**config.mk**
```make
export PLATFORM = ihp-sg13g2
export DESIGN_NAME = dadda_adder_6
export DESIGN_NICKNAME = d
export VERILOG_FILES = /design/src/rtl/dadda_adder_6.sv
export SDC_FILE = /design/constraint.sdc
export NUM_CORES = 1
export LEC_CHECK = 0
export BUFFER_PORTS_ARGS = -buffer_cell sg13g2_buf_2
export CORE_AREA = 25 25 88 91
export DETAILED_ROUTE_END_ITERATION = 10
export DIE_AREA = 0 0 113 116
export GPL_TIMING_DRIVEN = 0
export PLACE_DENSITY = 0.49
export SLEW_MARGIN = 10
export SYNTH_ARGS = -nofsm -noshare
export SYNTH_HDL_FRONTEND = slang
export SYNTH_SLANG_ARGS = --single-unit
```
**constraint.sdc**
```tcl
create_clock -name clk -period 1.37 [get_ports clk]
set_input_delay 0.0685 -clock clk [delete_from_list [all_inputs] [get_ports clk]]
set_output_delay 0.0685 -clock clk [all_outputs]
set_load 0.005 [all_outputs]
```
**src/rtl/dadda_adder_6.sv**
```systemverilog
// rtl/dadda_adder_6.sv - 6x6 signed Dadda-tree multiplier, low 6 bits registered; optional ovf via DADDA_ADDER6_OVF_EN
module dadda_adder_6 (
    input  logic       clk,
    input  logic       rst,
    input  logic [5:0] A,
    input  logic [5:0] B,
`ifdef DADDA_ADDER6_OVF_EN
    output logic       ovf,
`endif
    output logic [5:0] C
);

    function automatic logic [1:0] fa(input logic x, input logic y, input logic z);
        return {(x & y) | (x & z) | (y & z), x ^ y ^ z};
    endfunction

    function automatic logic [1:0] ha(input logic x, input logic y);
        return {x & y, x ^ y};
    endfunction

    // pp[i][j] = a_i & b_j at weight i+j; sign-row/column cross terms inverted (Baugh-Wooley)
    logic [5:0] pp [6];
    always_comb begin
        for (int i = 0; i < 6; i++) begin
            for (int j = 0; j < 6; j++) begin
                pp[i][j] = (A[i] & B[j]) ^ ((i == 5) != (j == 5));
            end
        end
    end

    // Stage 1: max column height 6 -> 4
    logic [5:0] s1, k1;
    assign {k1[0], s1[0]} = ha(pp[0][4], pp[1][3]);
    assign {k1[1], s1[1]} = fa(pp[0][5], pp[1][4], pp[2][3]);
    assign {k1[2], s1[2]} = ha(pp[3][2], pp[4][1]);
    assign {k1[3], s1[3]} = fa(pp[1][5], pp[2][4], pp[3][3]);
    assign {k1[4], s1[4]} = fa(pp[4][2], pp[5][1], 1'b1);
    assign {k1[5], s1[5]} = fa(pp[2][5], pp[3][4], pp[4][3]);

    // Stage 2: 4 -> 3
    logic [5:0] s2, k2;
    assign {k2[0], s2[0]} = ha(pp[0][3], pp[1][2]);
    assign {k2[1], s2[1]} = fa(s1[0], pp[2][2], pp[3][1]);
    assign {k2[2], s2[2]} = fa(pp[5][0], k1[0], s1[1]);
    assign {k2[3], s2[3]} = fa(k1[1], k1[2], s1[3]);
    assign {k2[4], s2[4]} = fa(pp[5][2], k1[3], k1[4]);
    assign {k2[5], s2[5]} = fa(pp[3][5], pp[4][4], pp[5][3]);

    // Stage 3: 3 -> 2
    logic [7:0] s3, k3;
    assign {k3[0], s3[0]} = ha(pp[0][2], pp[1][1]);
    assign {k3[1], s3[1]} = fa(s2[0], pp[2][1], pp[3][0]);
    assign {k3[2], s3[2]} = fa(pp[4][0], k2[0], s2[1]);
    assign {k3[3], s3[3]} = fa(s1[2], k2[1], s2[2]);
    assign {k3[4], s3[4]} = fa(s1[4], k2[2], s2[3]);
    assign {k3[5], s3[5]} = fa(s1[5], k2[3], s2[4]);
    assign {k3[6], s3[6]} = fa(k1[5], k2[4], s2[5]);
    assign {k3[7], s3[7]} = fa(pp[4][5], pp[5][4], k2[5]);

    // Two remaining rows; bit 11 of row_x is the weight-11 correction constant
    logic [11:0] row_x, row_y, prod;
    assign row_x = {1'b1, pp[5][5], k3[6:0], pp[2][0], pp[0][1], pp[0][0]};
    assign row_y = {1'b0, k3[7], s3[7:0], pp[1][0], 1'b0};

    always_comb begin
        logic carry;
        carry = 1'b0;
        for (int k = 0; k < 12; k++) begin
            {carry, prod[k]} = fa(row_x[k], row_y[k], carry);
        end
    end

`ifdef DADDA_ADDER6_OVF_EN
    logic ovf_d;
    assign ovf_d = !((&prod[11:5]) || !(|prod[11:5]));

    always_ff @(posedge clk or posedge rst) begin
        if (rst) begin
            C   <= 6'b0;
            ovf <= 1'b0;
        end else begin
            C   <= prod[5:0];
            ovf <= ovf_d;
        end
    end
`else
    logic unused_hi;
    assign unused_hi = ^prod[11:6];

    always_ff @(posedge clk or posedge rst) begin
        if (rst) begin
            C <= 6'b0;
        end else begin
            C <= prod[5:0];
        end
    end
`endif

endmodule

```
**ihp-sg13g2_excerpts/config.mk**
```make
# Excerpt of ihp-sg13g2/config.mk
# The design's config.mk overrides what is set with ?=.
export DONT_USE_CELLS += \
sg13g2_lgcp_1 \
sg13g2_sighold \
sg13g2_slgcp_1 \
sg13g2_dfrbp_2
export IO_PLACER_V ?= Metal2
export IO_PLACER_H ?= Metal3
export CORE_MARGIN ?= 17.5
export PLACE_DENSITY ?= 0.65
export MIN_ROUTING_LAYER    ?= Metal2
export MAX_ROUTING_LAYER    ?= Metal5
```
**ihp-sg13g2_excerpts/tech.lef**
```lef
# Excerpt of ihp-sg13g2/lef/sg13g2_tech.lef
LAYER Metal1
  TYPE ROUTING ;
  DIRECTION HORIZONTAL ;
  PITCH 0.42 ;
  WIDTH 0.16 ;
END Metal1
LAYER Metal2
  TYPE ROUTING ;
  DIRECTION VERTICAL ;
  PITCH 0.48 ;
  WIDTH 0.20 ;
END Metal2
LAYER Metal3
  TYPE ROUTING ;
  DIRECTION HORIZONTAL ;
  PITCH 0.42 ;
  WIDTH 0.20 ;
END Metal3
LAYER Metal4
  TYPE ROUTING ;
  DIRECTION VERTICAL ;
  PITCH 0.48 ;
  WIDTH 0.20 ;
END Metal4
LAYER Metal5
  TYPE ROUTING ;
  DIRECTION HORIZONTAL ;
  PITCH 0.42 ;
  WIDTH 0.20 ;
END Metal5
# Excerpt of ihp-sg13g2/lef/sg13g2_stdcell.lef
SITE CoreSite
  CLASS CORE ;
  SIZE 0.48 BY 3.78 ;
END CoreSite
```
**ihp-sg13g2_excerpts/setRC.tcl**
```tcl
# Excerpt of ihp-sg13g2/setRC.tcl
# kohm/um and pF/um, for estimates until the routed wires are extracted.
set_layer_rc -layer Metal2 -resistance 2.53519E-03 -capacitance 1.69121E-04
set_layer_rc -layer Metal3 -resistance 1.54329E-03 -capacitance 1.82832E-04
set_layer_rc -layer Metal4 -resistance 6.31424E-04 -capacitance 1.66454E-04
set_layer_rc -layer Metal5 -resistance 6.84051E-04 -capacitance 8.57431E-05
set_wire_rc -signal -resistance 2.07259E-03 -capacitance 1.73072E-04
set_wire_rc -clock -resistance 2.48603E-03 -capacitance 1.44812E-04
```
**ihp-sg13g2_excerpts/cells.lib**
```liberty
/* Parts of the Liberty data used for synthesis and timing (excerpt, values as in the source).
   Cells: for some kinds of gate, the type with the most total area after synthesis. It also covers
   part of the worst setup path after layout. Some of that path's arcs have their delay table, in
   full. Everything else is left out. */
/* ihp-sg13g2/lib/sg13g2_stdcell_typ_1p20V_25C.lib */
library (sg13g2_stdcell_typ_1p20V_25C) {
  delay_model : table_lookup;
  capacitive_load_unit (1,pf);
  leakage_power_unit : "1pW";
  time_unit : "1ns";
  voltage_unit : "1V";
  nom_temperature : 25;
  nom_voltage : 1.2;
  operating_conditions (sg13g2_stdcell_typ_1p20V_25C) {
    process : 1;
    temperature : 25;
    voltage : 1.2;
  }
  lu_table_template (TIMING_DELAY_7x7ds1) {
    variable_1 : input_net_transition;
    variable_2 : total_output_net_capacitance;
  }
  cell (sg13g2_and2_2) {
    area : 10.8864;
    pin (X) {
      direction : "output";
      function : "(A*B)";
      max_capacitance : 0.6;
      timing () {
        related_pin : "B";
        timing_sense : positive_unate;
        timing_type : combinational;
        cell_rise (TIMING_DELAY_7x7ds1) {
          index_1 ("0.0186, 0.0966, 0.174, 0.3294, 0.6408, 1.263, 2.5074");
          index_2 ("0.001, 0.0468, 0.078, 0.1296, 0.216, 0.36, 0.6");
          values ( \
            "0.0863817, 0.164218, 0.208246, 0.280281, 0.400073, 0.599395, 0.931629", \
            "0.119986, 0.198528, 0.24261, 0.314469, 0.434329, 0.633674, 0.965843", \
            "0.144608, 0.224905, 0.269037, 0.341002, 0.460875, 0.660283, 0.993076", \
            "0.181627, 0.265615, 0.309697, 0.381248, 0.500942, 0.700111, 1.03208", \
            "0.235511, 0.327055, 0.370792, 0.442369, 0.561368, 0.760781, 1.09274", \
            "0.307934, 0.414085, 0.460001, 0.531162, 0.650285, 0.849322, 1.18049", \
            "0.403586, 0.532255, 0.582371, 0.656539, 0.775702, 0.97391, 1.30546" \
          );
        }
      }
    }
    pin (A) {
      direction : "input";
      capacitance : 0.00253864;
      rise_capacitance : 0.00254264;
      fall_capacitance : 0.00253463;
    }
    pin (B) {
      direction : "input";
      capacitance : 0.00255322;
      rise_capacitance : 0.00261141;
      fall_capacitance : 0.00249503;
    }
  }
  cell (sg13g2_dfrbpq_1) {
    area : 48.9888;
    cell_leakage_power : 510.516;
    pin (Q) {
      direction : "output";
      function : "IQ";
      max_capacitance : 0.3;
    }
    pin (CLK) {
      direction : "input";
      capacitance : 0.00276968;
      rise_capacitance : 0.00296935;
      fall_capacitance : 0.00253673;
    }
    pin (D) {
      direction : "input";
      capacitance : 0.00141962;
      rise_capacitance : 0.00140953;
      fall_capacitance : 0.00142972;
    }
    pin (RESET_B) {
      direction : "input";
      capacitance : 0.00508666;
      rise_capacitance : 0.00509659;
      fall_capacitance : 0.00507838;
    }
    ff (IQ,IQN) {
      clear : "RESET_B'";
      clocked_on : "CLK";
      next_state : "D";
    }
  }
  cell (sg13g2_nand2_1) {
    area : 7.2576;
    cell_leakage_power : 81.2456;
    pin (Y) {
      direction : "output";
      function : "!(A*B)";
      max_capacitance : 0.3;
    }
    pin (A) {
      direction : "input";
      capacitance : 0.00288593;
      rise_capacitance : 0.00292764;
      fall_capacitance : 0.00284422;
    }
    pin (B) {
      direction : "input";
      capacitance : 0.00297812;
      rise_capacitance : 0.00309603;
      fall_capacitance : 0.0028602;
    }
  }
  cell (sg13g2_nor3_1) {
    area : 9.072;
    pin (Y) {
      direction : "output";
      function : "!(A+B+C)";
      max_capacitance : 0.3;
      timing () {
        related_pin : "A";
        timing_sense : negative_unate;
        timing_type : combinational;
        cell_rise (TIMING_DELAY_7x7ds1) {
          index_1 ("0.0186, 0.0966, 0.174, 0.3294, 0.6408, 1.263, 2.5074");
          index_2 ("0.001, 0.0234, 0.039, 0.0648, 0.108, 0.18, 0.3");
          values ( \
            "0.0767666, 0.275602, 0.412142, 0.637529, 1.01487, 1.64369, 2.69153", \
            "0.10234, 0.302984, 0.439952, 0.666129, 1.04405, 1.67329, 2.72087", \
            "0.117871, 0.324683, 0.461865, 0.68812, 1.06613, 1.6956, 2.74491", \
            "0.138629, 0.36402, 0.503558, 0.730314, 1.10864, 1.73853, 2.78774", \
            "0.162883, 0.429912, 0.579687, 0.813857, 1.19485, 1.82446, 2.87327", \
            "0.189889, 0.530382, 0.701577, 0.958264, 1.3575, 1.99605, 3.04455", \
            "0.23146, 0.67351, 0.885641, 1.18532, 1.63072, 2.31122, 3.38852" \
          );
        }
      }
    }
    pin (A) {
      direction : "input";
      capacitance : 0.00301098;
      rise_capacitance : 0.00297013;
      fall_capacitance : 0.00305182;
    }
    pin (B) {
      direction : "input";
      capacitance : 0.00302226;
      rise_capacitance : 0.00301265;
      fall_capacitance : 0.00303188;
    }
    pin (C) {
      direction : "input";
      capacitance : 0.00289876;
      rise_capacitance : 0.00297618;
      fall_capacitance : 0.00282134;
    }
  }
  cell (sg13g2_xnor2_1) {
    area : 14.5152;
    cell_leakage_power : 194.767;
    pin (Y) {
      direction : "output";
      function : "!(A^B)";
      max_capacitance : 0.3;
      timing () {
        related_pin : "A";
        timing_sense : non_unate;
        timing_type : combinational;
        cell_fall (TIMING_DELAY_7x7ds1) {
          index_1 ("0.0186, 0.0966, 0.174, 0.3294, 0.6408, 1.263, 2.5074");
          index_2 ("0.001, 0.0234, 0.039, 0.0648, 0.108, 0.18, 0.3");
          values ( \
            "0.0484446, 0.143705, 0.208369, 0.315082, 0.493501, 0.790725, 1.28599", \
            "0.0771565, 0.180533, 0.245791, 0.352727, 0.531286, 0.828727, 1.32394", \
            "0.0959418, 0.212407, 0.280224, 0.388321, 0.567113, 0.86474, 1.36094", \
            "0.121883, 0.265173, 0.340749, 0.455482, 0.637752, 0.935898, 1.43133", \
            "0.155637, 0.347975, 0.440099, 0.571461, 0.76965, 1.07788, 1.57575", \
            "0.196642, 0.470174, 0.590158, 0.755653, 0.989255, 1.33343, 1.85695", \
            "0.25427, 0.635361, 0.806141, 1.02867, 1.32892, 1.74617, 2.34417" \
          );
        }
      }
    }
    pin (A) {
      direction : "input";
      capacitance : 0.00562179;
      rise_capacitance : 0.00565498;
      fall_capacitance : 0.0055886;
    }
    pin (B) {
      direction : "input";
      capacitance : 0.00508831;
      rise_capacitance : 0.00510961;
      fall_capacitance : 0.00506701;
    }
  }
}
```
# The excerpt's cells in the synthesized netlist
# cell n area_um2
set synth_cells_by_type {}
lappend synth_cells_by_type {dfrbpq_1 6 293.9}
lappend synth_cells_by_type {xnor2_1 14 203.2}
lappend synth_cells_by_type {nand2_1 17 123.4}
lappend synth_cells_by_type {nor3_1 3 27.2}
lappend synth_cells_by_type {{other types (16)} 63 636.7}
lappend synth_cells_by_type {total 103 1284.4}

# Worst setup path after layout, arc by arc
# With extracted wires. A load is pins plus wire; the timer also models wire resistance, so a delay can differ from the table's value at that load.
dict set report layout_path_start {
  path_kind {input -> register}
  input_arrival_ns 0.0685
}
# cell arc edge_in_out wire_delay_in_ns input_transition_ns fanout load_cap_pF arc_delay_ns
set layout_path_arcs {}
lappend layout_path_arcs {buf_8 {A to X} {rise to rise} 0.0001 0.0002 2 0.0086 0.0499}
lappend layout_path_arcs {buf_2 {A to X} {rise to rise} 0.0001 0.0170 8 0.0356 0.1082}
lappend layout_path_arcs {and2_2 {B to X} {rise to rise} 0.0003 0.0813 4 0.0184 0.1432}
lappend layout_path_arcs {xor2_1 {A to X} {rise to rise} 0.0002 0.0547 1 0.0062 0.1200}
lappend layout_path_arcs {xnor2_1 {A to Y} {rise to fall} 0.0000 0.0786 3 0.0146 0.1318}
lappend layout_path_arcs {a21o_1 {A2 to X} {fall to fall} 0.0001 0.1046 3 0.0144 0.1729}
lappend layout_path_arcs {buf_1 {A to X} {fall to fall} 0.0002 0.0606 1 0.0043 0.0786}
lappend layout_path_arcs {a21oi_1 {A1 to Y} {fall to rise} 0.0000 0.0246 1 0.0039 0.0662}
lappend layout_path_arcs {a221oi_1 {C1 to Y} {rise to fall} 0.0000 0.0632 1 0.0036 0.0470}
lappend layout_path_arcs {nor3_1 {A to Y} {fall to rise} 0.0000 0.0715 1 0.0086 0.1618}
lappend layout_path_arcs {xnor2_1 {A to Y} {rise to rise} 0.0001 0.1422 1 0.0019 0.1191}
dict set report layout_path_end {
  arrival_ns 1.2684
  t_required_ns 1.3884
  slack_ns 0.1200
}

==> results_dict.tcl <==
set metrics [dict create \
    pwr-share-comb_pct 36.1 \
    peakVddDrop_v 0.000931 \
    p_sw_uw 148 \
    period_needed_ps 1250 \
    power_frac_seq_pct 50.2 \
    antenna_found_initial 0 \
    routed_via_density 5.50 \
    placed_cell_area_sq_um 1470 \
    final_area_sq_um 1540 \
    hold_viol_final 0 \
    slew_headroom_pct 92.3 \
    num-fill-cells 262 \
    largest_registers "C: 6 flops" \
    avgSynthCellArea_sq_um 12.5 \
    dr_wl_metal3_um 1260 \
    ant_nets 0 \
    swShare_pct 25.1 \
    cts_tree "done" \
    tightest_slew_ps 193 \
    cts_made_buffers 3 \
    path_class "input port to register" \
    cap_violations 0 \
    status "complete, no violations" \
    fanout_violations 0 \
    final_cell_mix "23 x buf_2, 16 x nand2_1, 14 x xnor2_1" \
    wl_metal2_um 1480 \
    track_usage_pct 3.02 \
    die_w_um 113 \
    clkPwrFrac_pct 13.6 \
    nWellTaps 0 \
    multiInputGateArea_sq_um 884 \
    clockRootBuffer "buf_2" \
    numPortBuffers 17 \
    cts.clk_slew.worst_paths_ps 30 \
    grt_first_pass_wirelength_um 4420 \
    core_sq_um 4010 \
    place_hpwl_um 2340 \
    die-area_sq_um 13100 \
    final_common_cell "buf_2" \
    grt_start_max_net_pins 9 \
    io_pins 20 \
    crit_fanout 8 \
    diodes 0 \
    ys_ff_latch 6 \
    top_register "C" \
    nNetsFinal 148 \
    p_leak_uw 0.162 \
    vias 726 \
    p_int_uw 440 \
    largest_reg_flops 6 \
    overflow 0 \
    dr.pass1.iters 4 \
    grt_pass1_vias 750 \
    worstPathArrival_ps 1270 \
    worstHoldPathCells 3 \
    max_freq_mhz 800 \
    cts.sinks 6 \
    drt-total-wl_um 2760 \
    die_y_um 116 \
    critical_path.endpoint_type "register" \
    rows 17 \
    gp_congestion 0.505 \
    seq_area_sq_um 294 \
    syn_to_final_growth_pct 20.2 \
    worstHoldPathType "input port to register" \
    ys_warn_count 1 \
    start_kind "input port" \
    yosysUniqueCellTypes 20 \
    cts_buffer_depth 2 \
    drive_gt1_share_pct 25.0 \
    whs_ps 173 \
    totalNegativeSetupSlack_ps 0 \
    setup_viol 0 \
    power_density_nw_per_um2 380 \
    wl_metal4_um 24 \
    top_layer "Metal4" \
    syn-cell-area_sq_um 1280 \
    start_util_pct 32.0 \
    drtIter0Drc 53 \
    post_drt_wl_per_cell_um 20.9 \
    post-route-drc-count 0 \
    synth_fp_nets 117 \
    total_power_uw 587 \
    fin_crit_sh_pct 91.2 \
    netlist_instances 103 \
    ctsHtreeMaxLevel 1 \
    ys_seq_area_share_pct 22.9 \
    critPathRequiredTime_ps 1390 \
    postCtsHoldBufs 0 \
    drv_slew 0 \
]
-- metrics by stage --
stage                     instances  utilization (%)  setup slack [ps]
after floorplan                 103                -               195
after global placement          120             35.9             -20.3
after detailed placement        124             36.6              -168
after CTS                       128             37.5              22.8
after global routing            132             38.5             -1.02
final                           132             38.5               120
-- what timing repair did --
item	4_1_cts	5_1_grt
cloned	0	0
endpoints found under the hold margin	0	0
endpoints found under the setup margin	1	1
gates resized for setup	0	6
setup buffers	1	4
pin swaps	1	3
-- cell type report --
class                      count  area share, %
inverter                       5           1.88
clock buffer                   3           1.76
multi-input combinational     88           57.2
buffer                         4           5.52
sequential                     6           19.0
timing repair buffer          26           14.6
-- worst max-delay path, cell delays in order --
cell      delay, ps
buf_8            50
buf_2           110
and2_2          140
xor2_1          120
xnor2_1         130
a21o_1          170
buf_1            80
a21oi_1          70
a221oi_1         50
nor3_1          160
xnor2_1         120
-- final timing paths --
check,startpoint,to
worst min-delay path,B[1],C[1]$_DFF_PP0_
min in group asynchronous,rst,C[3]$_DFF_PP0_
worst max-delay path,A[2],C[5]$_DFF_PP0_
max in group asynchronous,rst,C[4]$_DFF_PP0_
-- power groups by stage --
stage | registers [uW] | logic, uW | clock network [uW]
floorplan | 300 | 128 | 0
global placement | 297 | 202 | 0
detailed placement | 297 | 206 | 0
CTS | 295 | 208 | 80.0
global route | 298 | 239 | 88.6
finish | 295 | 212 | 80.1
-- synth_stat cells --
| cell | n | share of area (%) |
|---|---|---|
| a21o_1 | 2 | 2.0 |
| a21oi_1 | 7 | 4.9 |
| a221oi_1 | 1 | 1.1 |
| a22oi_1 | 5 | 4.2 |
| and2_1 | 4 | 2.8 |
| buf_4 | 1 | 1.1 |
| buf_8 | 3 | 5.5 |
| dfrbpq_1 | 6 | 23 |
| inv_1 | 5 | 2.1 |
| nand2_1 | 17 | 9.6 |
| nand2_2 | 1 | 0.85 |
| nand2b_1 | 2 | 1.4 |
| nand3_1 | 4 | 2.8 |
| nand4_1 | 3 | 2.5 |
| nor2_1 | 11 | 6.2 |
| nor3_1 | 3 | 2.1 |
| o21ai_1 | 8 | 5.7 |
| or2_2 | 2 | 1.7 |
| xnor2_1 | 14 | 16 |
| xor2_1 | 4 | 4.5 |
-- logic make-up after synthesis --
| kind of cell | count (synthesis) | share of synthesized area, % |
|---|---|---|
| AO/OA/AOI/OAI | 23 | 17.9 |
| XOR/XNOR | 18 | 20.3 |
| buffers and inverters | 9 | 8.76 |
| flip-flops | 6 | 22.9 |
| AND/OR/NAND/NOR | 47 | 30.1 |
-- layer usage --
metal	track usage [%]	vias to the layer above
Metal1	-	408
Metal2	7.56	308
Metal3	4.79	10
Metal4	0	0
Metal5	0	-
Note: power is estimated with default switching activity, not from simulation.
